**src/rtl/seq_pattern_detector.sv**
```systemverilog
// seq_pattern_detector
//   Serial bit-pattern detector with a run-time loadable pattern and overlap
//   mode. Input bits are qualified by in_valid. A saturating counter tracks
//   the number of matches.
//
//   Optional build macro: SEQ_PATTERN_DETECTOR_MASK_EN
//     When it is defined, the block adds the cfg_mask input and a mask
//     register. Mask bits that are 0 are don't-care in the comparison.
//
// Ports
//   clock        system clock, rising edge
//   reset        synchronous active-high reset
//   in           serial data bit
//   in_valid     qualifies in
//   cfg_load     loads cfg_pattern / cfg_overlap (and cfg_mask), clears history
//   cfg_pattern  new pattern, bit LEN-1 is the oldest bit
//   cfg_overlap  new overlap mode (1 = overlapping)
//   cfg_mask     (MASK_EN only) new compare mask, 1 = bit must match
//   out          one-cycle registered match pulse
//   match_count  saturating match count
//   fill         number of valid history bits, 0..LEN
module seq_pattern_detector #(
    parameter int             LEN         = 4,
    parameter int             CNT_W       = 8,
    parameter logic [LEN-1:0] RST_PATTERN = LEN'(4'b1011),
    parameter bit             RST_OVERLAP = 1'b1
) (
    input  logic                       clock,
    input  logic                       reset,
    input  logic                       in,
    input  logic                       in_valid,
    input  logic                       cfg_load,
    input  logic [LEN-1:0]             cfg_pattern,
    input  logic                       cfg_overlap,
`ifdef SEQ_PATTERN_DETECTOR_MASK_EN
    input  logic [LEN-1:0]             cfg_mask,
`endif
    output logic                       out,
    output logic [CNT_W-1:0]           match_count,
    output logic [$clog2(LEN+1)-1:0]   fill
);

    localparam int FW = $clog2(LEN+1);
    localparam logic [FW-1:0] FULL = FW'(LEN);

    logic [LEN-1:0] hist;
    logic [LEN-1:0] pattern;
    logic           overlap;
    logic [LEN-1:0] hist_n;
    logic [FW-1:0]  fill_n;
    logic           hit;
    logic           match;

`ifdef SEQ_PATTERN_DETECTOR_MASK_EN
    logic [LEN-1:0] mask;

    always_ff @(posedge clock) begin
        if (reset)
            mask <= '1;
        else if (cfg_load)
            mask <= cfg_mask;
    end

    assign hit = ((hist_n ^ pattern) & mask) == '0;
`else
    assign hit = (hist_n == pattern);
`endif

    // Next history and fill if the current bit is accepted. The fill
    // requirement stops zero bits left over from reset or load from
    // completing a match.
    always_comb begin
        hist_n = {hist[LEN-2:0], in};
        fill_n = (fill == FULL) ? FULL : fill + FW'(1);
        match  = (fill_n == FULL) && hit;
    end

    always_ff @(posedge clock) begin
        if (reset) begin
            hist        <= '0;
            fill        <= '0;
            out         <= 1'b0;
            match_count <= '0;
            pattern     <= RST_PATTERN;
            overlap     <= RST_OVERLAP;
        end else if (cfg_load) begin
            // A new pattern invalidates the history. The count is kept.
            pattern <= cfg_pattern;
            overlap <= cfg_overlap;
            hist    <= '0;
            fill    <= '0;
            out     <= 1'b0;
        end else if (in_valid) begin
            hist <= hist_n;
            out  <= match;
            if (match) begin
                // In non-overlap mode the next match needs LEN fresh bits.
                fill <= overlap ? FULL : '0;
                if (match_count != {CNT_W{1'b1}})
                    match_count <= match_count + CNT_W'(1);
            end else begin
                fill <= fill_n;
            end
        end else begin
            out <= 1'b0;
        end
    end

endmodule

```
**config.mk**
```make
export PLATFORM = ihp-sg13g2
export DESIGN_NAME = seq_pattern_detector
export DESIGN_NICKNAME = d
export VERILOG_FILES = /design/src/rtl/seq_pattern_detector.sv
export SDC_FILE = /design/constraint.sdc
export NUM_CORES = 1
export LEC_CHECK = 0
export CAP_MARGIN = 10
export CORE_AREA = 24 24 87 90
export CTS_BUF_LIST = sg13g2_buf_8
export CTS_CLUSTER_DIAMETER = 40
export CTS_CLUSTER_SIZE = 7
export DETAILED_ROUTE_END_ITERATION = 8
export DIE_AREA = 0 0 111 114
export DONT_BUFFER_PORTS = 1
export GPL_TIMING_DRIVEN = 0
export HOLD_SLACK_MARGIN = 0.06
export PLACE_DENSITY = 0.82
export SLEW_MARGIN = 5
export SYNTH_ARGS = -nofsm -noshare
export SYNTH_HDL_FRONTEND = slang
export SYNTH_SLANG_ARGS = --single-unit
```
**constraint.sdc**
```tcl
create_clock -name clock -period 1.1 [get_ports clock]
set_input_delay 0.055 -clock clock [delete_from_list [all_inputs] [get_ports clock]]
set_output_delay 0.055 -clock clock [all_outputs]
set_load 0.05 [all_outputs]
```
==> impl_metrics.toml, run 1 <==
[setup_path]
path_class = "reg2reg"
path_max_fanout = 8
required_ns = 1.12
cp-end-kind = "flop"
cp.arrival_ns = 1.21
cp-start-kind = "flop"

[synthesis]
post_synth_num_cell_types = 25
ys_seq_area_share_pct = 49.72
ys_warn_count = 1
synth_top_cell_by_area = "dfrbpq_1"
synth_top_flop_cell = "dfrbpq_1"
yosys-top-cells-area = "dfrbpq_1, mux2_1, a21oi_1"
synth_top_cell_area_share_pct = 49.72
synthSimpleGateAreaFrac_pct = 25.14
yosys.area_share.xor_xnor_pct = 5.893
syn_inst = 113
synth_area_per_cell_sq_um = 17.44
mappedNetlistArea_sq_mm = 0.001970
muxShareOfSynthArea_pct = 8.287
synth_compound_area_share_pct = 5.525
synth_seq_cells = 20
synth_comb_area_leader = "simple AND/OR/NAND/NOR gates"

[die]
design.die.area_sq_mm = 0.01265
io-pin-count = 22
fp.dieH_microns = 114
core_sq_mm = 0.003803
tap_cells = 0
start_util_pct = 51.81
dieWidth_microns = 111
rows = 16

[final_layout]
postLayoutCellArea_sq_mm = 0.002371
num-fill-cells = 192
syn2layout_area_growth_pct = 20.35
diodes = 0
drive_above_1_share_pct = 15.54
nets = 158

[cts]
cts_root_buffer = "buf_8"
cts.sinks = 20
clk_pin_slew_ns = 0.03
insertion_delay_ns = 0.14
htree_levels = 2
cts_tree = "done"
clock_path_buffers = 2
cts_buffers = 5

[sta]
worst_pin_slew_ns = 0.2909
drv_fanout = 0
timing.final.crit_share_pct = 108.3
hold_ws_ns = 0.09054
fin_worst_skew_ns = 0.003036
fin_crit_ns = 1.191
rsz0062_at_grt = "true"
max_freq_mhz = 839.7
maxSlewViolCount = 0
setup_viol = 8
worst_slew_margin_rel_pct = 88.40
setup_ws_ns = -0.09084
finalHoldViolations = 0

[power]
intPower_uw = 1362
p_seq_share_pct = 62.9
peakVddDrop_mv = 5.364
p_sw_share_pct = 14.41
pwr-share-comb_pct = 4.3
p_sw_uw = 229.2
leakagePower_uw = 0.1023
power.share.clock_pct = 32.8
total_power_uw = 1591
p_per_area_mw_per_mm2 = 670.9

[placement]
place.gp.congestion = 0.4895
placed_area_sq_mm = 0.002134
hpwlAfterDp_microns = 2562
io_buffer_count = 0

[global_routing]
grt_use_total_pct = 4.010
grt_pass1_vias = 815
top_usage_layer = "Metal2"
grt.overflow.total = 0
metal2_usage_pct = 11.22
grtUsagemetal3_pct = 5.598
grt_max_degree = 9
grt_util_metal4_pct = 0
grt_pass1_wl_microns = 5299
antenna_found_initial = 0

[status]
status = "finished, violations left"
violations = "setup timing"

[detailed_routing]
via_per_inst = 5.412
vias = 801
dr.pass1.iters = 3
drc = 0
wl_per_cell_microns = 22.28
first_iter_violations = 67
drtAntennaViolNets = 0
routed_wl_microns = 3298

[run]
maxCapViolations = 0

[min_path]
holdCritPathClass = "in2reg"
[routing by layer]
layer,wire (microns),share of wire (%)
Metal2,1958,59
Metal3,1306,40
Metal4,33,1.0
Metal5,0,0
[area by class of cell]
cell class	instances	area, sq um	area share (%)
timing repair buffer	9	101.6	4.285
buffer	6	67.13	2.831
multi-input combinational	80	901.8	38.03
clock buffer	5	117.9	4.973
clock inverter	2	10.89	0.4591
inverter	6	32.66	1.377
sequential	20	994.3	41.93
tie	20	145.2	6.121
[logic make-up after synthesis]
| kind of cell | Yosys count |
|---|---|
| other | 1 |
| AO/OA/AOI/OAI | 12 |
| buffers and inverters | 12 |
| flip-flops | 20 |
| XOR/XNOR | 8 |
| multiplexers | 9 |
| AND/OR/NAND/NOR | 51 |
[worst max-delay path, cell delays in order, from the launching register on]
cell and delay [ns]:
dfrbpq_2 0.29, xor2_1 0.12, nor4_2 0.12, nand4_1 0.12, buf_4 0.13, nor4_2 0.11
mux2_1 0.19
[state kept, by name (all words and copies together), names as in the netlist]
name and flops:
fill 3, hist 3, match_count 8, out 1, overlap 1, pattern 4
[power by group through the flow]
stage,registers [uW],clock network [uW],logic [uW]
2_1_floorplan,1010,0,46.3
3_3_place_gp,1010,0,51.1
3_5_place_dp,1010,0,54.9
4_1_cts,1000,535,65.8
5_1_grt,1000,564,76.8
6_report,1000,522,68.2
[what timing repair did]
action                                  4_1_cts  5_1_grt
resized for setup                             4        1
hold endpoints to repair                      5        0
hold buffers                                  4        0
endpoints found under the setup margin        8       10
setup buffers                                 3        0
pin swaps                                     8        1
[placed cells by master (no fill, tap or decap), types with 2 or more instances in the layout]
cell type / netlist / final
a21oi_1: 11 / 9
a21oi_2: 0 / 2
and4_1: 2 / 2
buf_1: 4 / 9
buf_8: 1 / 6
dfrbpq_1: 20 / 12
dfrbpq_2: 0 / 8
dlygate4sd3_1: 0 / 4
inv_1: 6 / 8
mux2_1: 9 / 9
nand2_1: 12 / 12
nand2b_1: 3 / 3
nand3_1: 4 / 4
nor2_1: 10 / 10
nor2b_1: 3 / 3
nor3_1: 3 / 2
nor3_2: 2 / 3
nor4_2: 3 / 3
or2_1: 5 / 5
tiehi: 1 / 20
xnor2_1: 2 / 2
xor2_1: 6 / 6
[per-stage QoR]
step | worst slack (ns) | setup TNS, ns | std cells | utilization (%)
final | -0.09084 | -0.5058 | 148 | 62.36
after global routing | -0.2055 | -1.348 | 148 | 62.36
after CTS | -0.1535 | -0.9404 | 148 | 62.21
after detailed placement | -0.1751 | -0.9996 | 134 | 56.11
after global placement | -0.1339 | -0.7139 | 132 | 55.73
after floorplan | -0.05283 | -0.2367 | 132 | -
[cells in the mapped netlist (2+ instances only)]
library cell and instances:
dfrbpq_1 20, nand2_1 12, a21oi_1 11, nor2_1 10
mux2_1 9, inv_1 6, xor2_1 6, or2_1 5
buf_1 4, nand3_1 4, nand2b_1 3, nor2b_1 3
nor3_1 3, nor4_2 3, and4_1 2, nor3_2 2
xnor2_1 2
[path summary, 6_finish.rpt]
check | start | end | slack (ns) | cells past startpoint
worst max-delay path | fill[0] | match_count[4] | -0.09 | 6
worst min-delay path | in_valid | fill[1] | 0.09 | 3
worst max register to register | fill[0] | match_count[4] | -0.09 | 6
worst min register to register | hist[2] | hist[2] | 0.32 | 2
(Power assumes the default switching activity.)
==> inputs of run 2 (changes only) <==
--- a/config.mk
+++ b/config.mk
@@ -16,6 +16,7 @@
 export GPL_TIMING_DRIVEN = 0
 export HOLD_SLACK_MARGIN = 0.06
 export PLACE_DENSITY = 0.82
+export SETUP_SLACK_MARGIN = 0.05
 export SLEW_MARGIN = 5
 export SYNTH_ARGS = -nofsm -noshare
 export SYNTH_HDL_FRONTEND = slang
==> run 2 against run 1 <==
The run still ends with setup timing unresolved; critical path depth stayed put; hold slack hardly changed; final cell count is 0.68% higher; sequential share of layout area is 0.29 points lower; register-to-register slack hardly changed; non-clock buffer count is 1 higher; largest power group unchanged; power hardly changed; wire length is 1.2% higher; first-iteration DRC count is 10% higher; maximum frequency hardly changed; count of clock-buffer cells in the layout stayed put; clock skew hardly changed; highest routed layer unchanged.
==> impl_metrics.toml, run 2 (synthesis results as in run 1) <==
[setup_path]
crit_top_cell = "nor4_2"
path_class = "reg2reg"
cp_slowest_cell = "dfrbpq_2"
slowest_delay_ns = 0.29
r2r_cells = 6
cp.arrival_ns = 1.21
cp-start-kind = "flop"
worst-r2r-setup-slack_ns = -0.09
cp-end-kind = "flop"
reg2reg_from = "fill[0]"
required_ns = 1.12
path_max_fanout = 8
r2r-end = "match_count[4]"
cp_cell_sequence = "xor2_1 > nor4_2 > nand4_1 > buf_4 > nor4_2 > mux2_1"

[placement]
hpwlAfterDp_microns = 2562
io_buffer_count = 0
place.gp.congestion = 0.4895

[detailed_routing]
dr.pass1.iters = 4
first_iter_violations = 74
wl_per_cell_microns = 22.39
drtAntennaViolNets = 0
via_per_inst = 5.383
routed_wl_microns = 3336
vias = 802
drc = 0

[cts]
htree_levels = 2
clock_path_buffers = 2
clk_pin_slew_ns = 0.03
cts.sinks = 20
cts_tree = "done"
insertion_delay_ns = 0.14
cts_buffers = 5
cts_root_buffer = "buf_8"

[sta]
timing.final.crit_share_pct = 108.3
drv_fanout = 0
setup_ws_ns = -0.09099
max_freq_mhz = 839.6
fin_crit_ns = 1.191
finalHoldViolations = 0
finalSetupTns_ns = -0.5054
setup_viol = 8
maxSlewViolCount = 0
fin_worst_skew_ns = 0.003002
worst_slew_margin_rel_pct = 88.39
worst_pin_slew_ns = 0.2911
rsz0062_at_grt = "true"

[final_layout]
syn2layout_area_growth_pct = 21.18
diodes = 0
top_register = "match_count"
reg_top3 = "match_count x8, pattern x4"
largest_register_ff_count = 8
nets = 159
fin_util_pct = 62.79
layout_commonest_cell = "tiehi"
final_cell_mix = "tiehi, nand2_1, dfrbpq_1"
drive_above_1_share_pct = 16.78

[status]
violations = "setup timing"
status = "finished, violations left"

[die]
io-pin-count = 22
fp.dieH_microns = 114
start_util_pct = 51.81
rows = 16
tap_cells = 0
design.die.area_sq_mm = 0.01265
dieWidth_microns = 111
core_sq_mm = 0.003803

[min_path]
hold_path_depth = 3
holdCritPathClass = "in2reg"
hold_path_end = "fill[1]"
hold_start = "in_valid"

[global_routing]
grt_pass1_vias = 815
antenna_found_initial = 0
grt_max_degree = 9
grt_use_total_pct = 4.010
grt_pass1_wl_microns = 5299
grt.overflow.total = 0

[run]
maxCapViolations = 0

[power]
leakagePower_uw = 0.1018
peakVddDrop_mv = 5.753
p_per_area_mw_per_mm2 = 665.8
## run 2: where the power goes
part           switching [uW]  internal (uW)
Sequential               11.4            989
Clock                     181            340
Combinational            35.8           32.8
## run 2: per-layer routing
layer / global-route usage [%] / routed length [microns] / up-vias
Metal1: - / - / 445
Metal2: 11.22 / 1971 / 343
Metal3: 5.598 / 1299 / 14
Metal4: 0 / 65 / 0
Metal5: 0 / 0 / -
## run 2: area by class of cell
class | instances | area, sq um
clock inverters | 2 | 10.89
tie cells | 20 | 145.2
clock buffers | 5 | 117.9
plain buffers | 6 | 67.13
inverters | 6 | 32.66
repair buffers | 10 | 108.9
flip-flops and latches | 20 | 994.3
multi-input cells | 80 | 910.8
fillers | 189 | 1415
## run 2: worst max-delay path by stage
stage	startpoint	to	cells past startpoint
floorplan	match_count[0]	match_count[3]	6
global placement	match_count[0]	match_count[5]	6
detailed placement	match_count[0]	match_count[2]	6
CTS	fill[0]	match_count[4]	6
global route	fill[0]	match_count[5]	6
finish	fill[0]	match_count[4]	6
## run 2: stage by stage
step / setup WS, ns / std cells / total power [uW] / hold slack [ns] / cell area [sq um]
2_1_floorplan: -0.05283 / 132 / 1051 / 0.1590 / 2119
3_3_place_gp: -0.1339 / 132 / 1059 / 0.1659 / 2119
3_5_place_dp: -0.1751 / 134 / 1063 / 0.1697 / 2134
4_1_cts: -0.1535 / 148 / 1601 / 0.08345 / 2366
5_1_grt: -0.2045 / 149 / 1643 / 0.09965 / 2388
6_report: -0.09099 / 149 / 1590 / 0.09072 / 2388
## run 2: worst max-delay path, delay by kind of cell, from the launching register on
kind / cells / cell delay, ns
simple gates: 3 / 0.35
flops: 1 / 0.29
mux: 1 / 0.19
buf+inv: 1 / 0.13
xor+xnor: 1 / 0.12
## run 2: repair_timing
action,CTS,global route
hold endpoints to repair,5,0
hold buffers,4,0
resized for setup,4,3
cloned,0,0
setup endpoints to repair,8,10
pin swaps,8,1
setup buffers,3,1
==> inputs of run 3 (changes only) <==
--- a/config.mk
+++ b/config.mk
@@ -13,7 +13,6 @@
 export DETAILED_ROUTE_END_ITERATION = 8
 export DIE_AREA = 0 0 111 114
 export DONT_BUFFER_PORTS = 1
-export GPL_TIMING_DRIVEN = 0
 export HOLD_SLACK_MARGIN = 0.06
 export PLACE_DENSITY = 0.82
 export SETUP_SLACK_MARGIN = 0.05
==> run 3 against run 2 <==
The flow still finishes with violations (setup timing); final area increased by 5.0%; via count increased by 13%; clock skew increased by 0.0010 ns; critical path depth unchanged; first-iteration DRC count increased by 8.1%; flip-flop and latch count unchanged; maximum frequency increased by 3.2%; largest cell class unchanged; highest routed layer unchanged.
==> impl_metrics.toml, run 3 (synthesis results as in run 1) <==
[final_layout]
diodes = 0
drive_above_1_share_pct = 13.86
top_register = "match_count"
nets = 176
syn2layout_area_growth_pct = 27.26
layout_commonest_cell = "buf_1"
fin_util_pct = 65.94
final_cell_mix = "buf_1, tiehi, dfrbpq_1"
num-fill-cells = 174
largest_register_ff_count = 8
reg_top3 = "match_count x8, pattern x4"
finalNonFillerCells = 166

[detailed_routing]
via_per_inst = 5.458
drtAntennaViolNets = 0
drc = 0
first_iter_violations = 80
dr.pass1.iters = 4
routed_wl_microns = 3594
vias = 906
wl_per_cell_microns = 21.65

[die]
tap_cells = 0
design.die.area_sq_mm = 0.01265
start_util_pct = 51.81
rows = 16
fp.dieH_microns = 114
dieWidth_microns = 111
core_sq_mm = 0.003803
io-pin-count = 22

[min_path]
holdCritPathClass = "in2reg"

[sta]
fin_worst_skew_ns = 0.004049
worst_slew_margin_rel_pct = 88.28
timing.final.crit_share_pct = 105.0
finalSetupTns_ns = -0.1958
worst_pin_slew_ns = 0.2940
maxSlewViolCount = 0
setup_ws_ns = -0.05450
rsz0062_at_grt = "true"
finalHoldViolations = 0
setup_viol = 7
max_freq_mhz = 866.2
fin_crit_ns = 1.154
drv_fanout = 0

[setup_path]
cp-start-kind = "flop"
slowest_delay_ns = 0.19
path_max_fanout = 7
cp_cell_sequence = "xor2_1 > nor4_2 > nand4_1 > buf_4 > nor4_2 > mux2_1"
cp_num_buf_inv = 1
crit_top_cell = "nor4_2"
crit_family = "simple AND/OR/NAND/NOR gates"
cp_slowest_cell = "mux2_1"
path_class = "reg2reg"
cp-end-kind = "flop"
cp.arrival_ns = 1.18
required_ns = 1.12

[cts]
cts_root_buffer = "buf_8"
cts_tree = "done"
cts.sinks = 20
clock_path_buffers = 2
clk_pin_slew_ns = 0.03
cts_buffers = 5
insertion_delay_ns = 0.14
htree_levels = 2

[run]
maxCapViolations = 0

[placement]
hpwlAfterDp_microns = 2719
dp_slack_ns = -0.05034
io_buffer_count = 0
place.gp.congestion = 0.4873
dpl.cell_count = 149

[power]
peakVddDrop_mv = 6.007
p_per_area_mw_per_mm2 = 638.2
total_power_uw = 1600
leakagePower_uw = 0.09696

[global_routing]
grt_pass1_wl_microns = 5788
antenna_found_initial = 0
grt_use_total_pct = 4.339
grt_pass1_vias = 914
grt.overflow.total = 0
grt_max_degree = 13

[status]
violations = "setup timing"
status = "finished, violations left"
-- run 3: layout make-up --
class	instances	area, sq um	area share [%]
inverter	6	32.66	1.302
clock inverter	2	10.89	0.4342
clock buffer	5	117.9	4.703
multi-input combinational	80	909.0	36.25
sequential	20	992.5	39.58
timing repair buffer	33	299.4	11.94
tie	20	145.2	5.789
-- run 3: metal layers --
layer | wire (microns) | vias to the layer above | track usage, %
Metal3 | 1577 | 23 | 6.564
Metal4 | 108 | 0 | 0.1157
Metal2 | 1908 | 404 | 11.34
Metal1 | - | 479 | -
Metal5 | 0 | - | 0
-- run 3: report_power, final --
group	internal [uW]	switching [uW]
clock	340	191
combinational	37.4	36.5
sequential	989	6.02
total	1370	234
-- run 3: repair_timing --
action / in CTS / in global routing
endpoints found under the hold margin: 13 / 0
pin swaps: 6 / 1
setup buffers: 4 / 1
resized for setup: 3 / 4
endpoints found under the setup margin: 8 / 9
hold buffers: 5 / 0
-- run 3: metrics by stage --
step	cell area, sq um	hold slack [ns]
2_1_floorplan	2119	0.1590
3_3_place_gp	2226	0.1184
3_5_place_dp	2226	0.1211
4_1_cts	2480	0.06739
5_1_grt	2508	0.07652
6_report	2508	0.06983
-- run 3: path summary, 6_finish.rpt --
path                   start        endpoint  slack (ns)  depth (start not counted)
hold reg to reg      overlap         fill[2]        0.31                          2
setup reg to reg  pattern[3]  match_count[5]       -0.05                          6
setup / recovery  pattern[3]  match_count[5]       -0.05                          6
hold / removal         reset  match_count[4]        0.07                          2
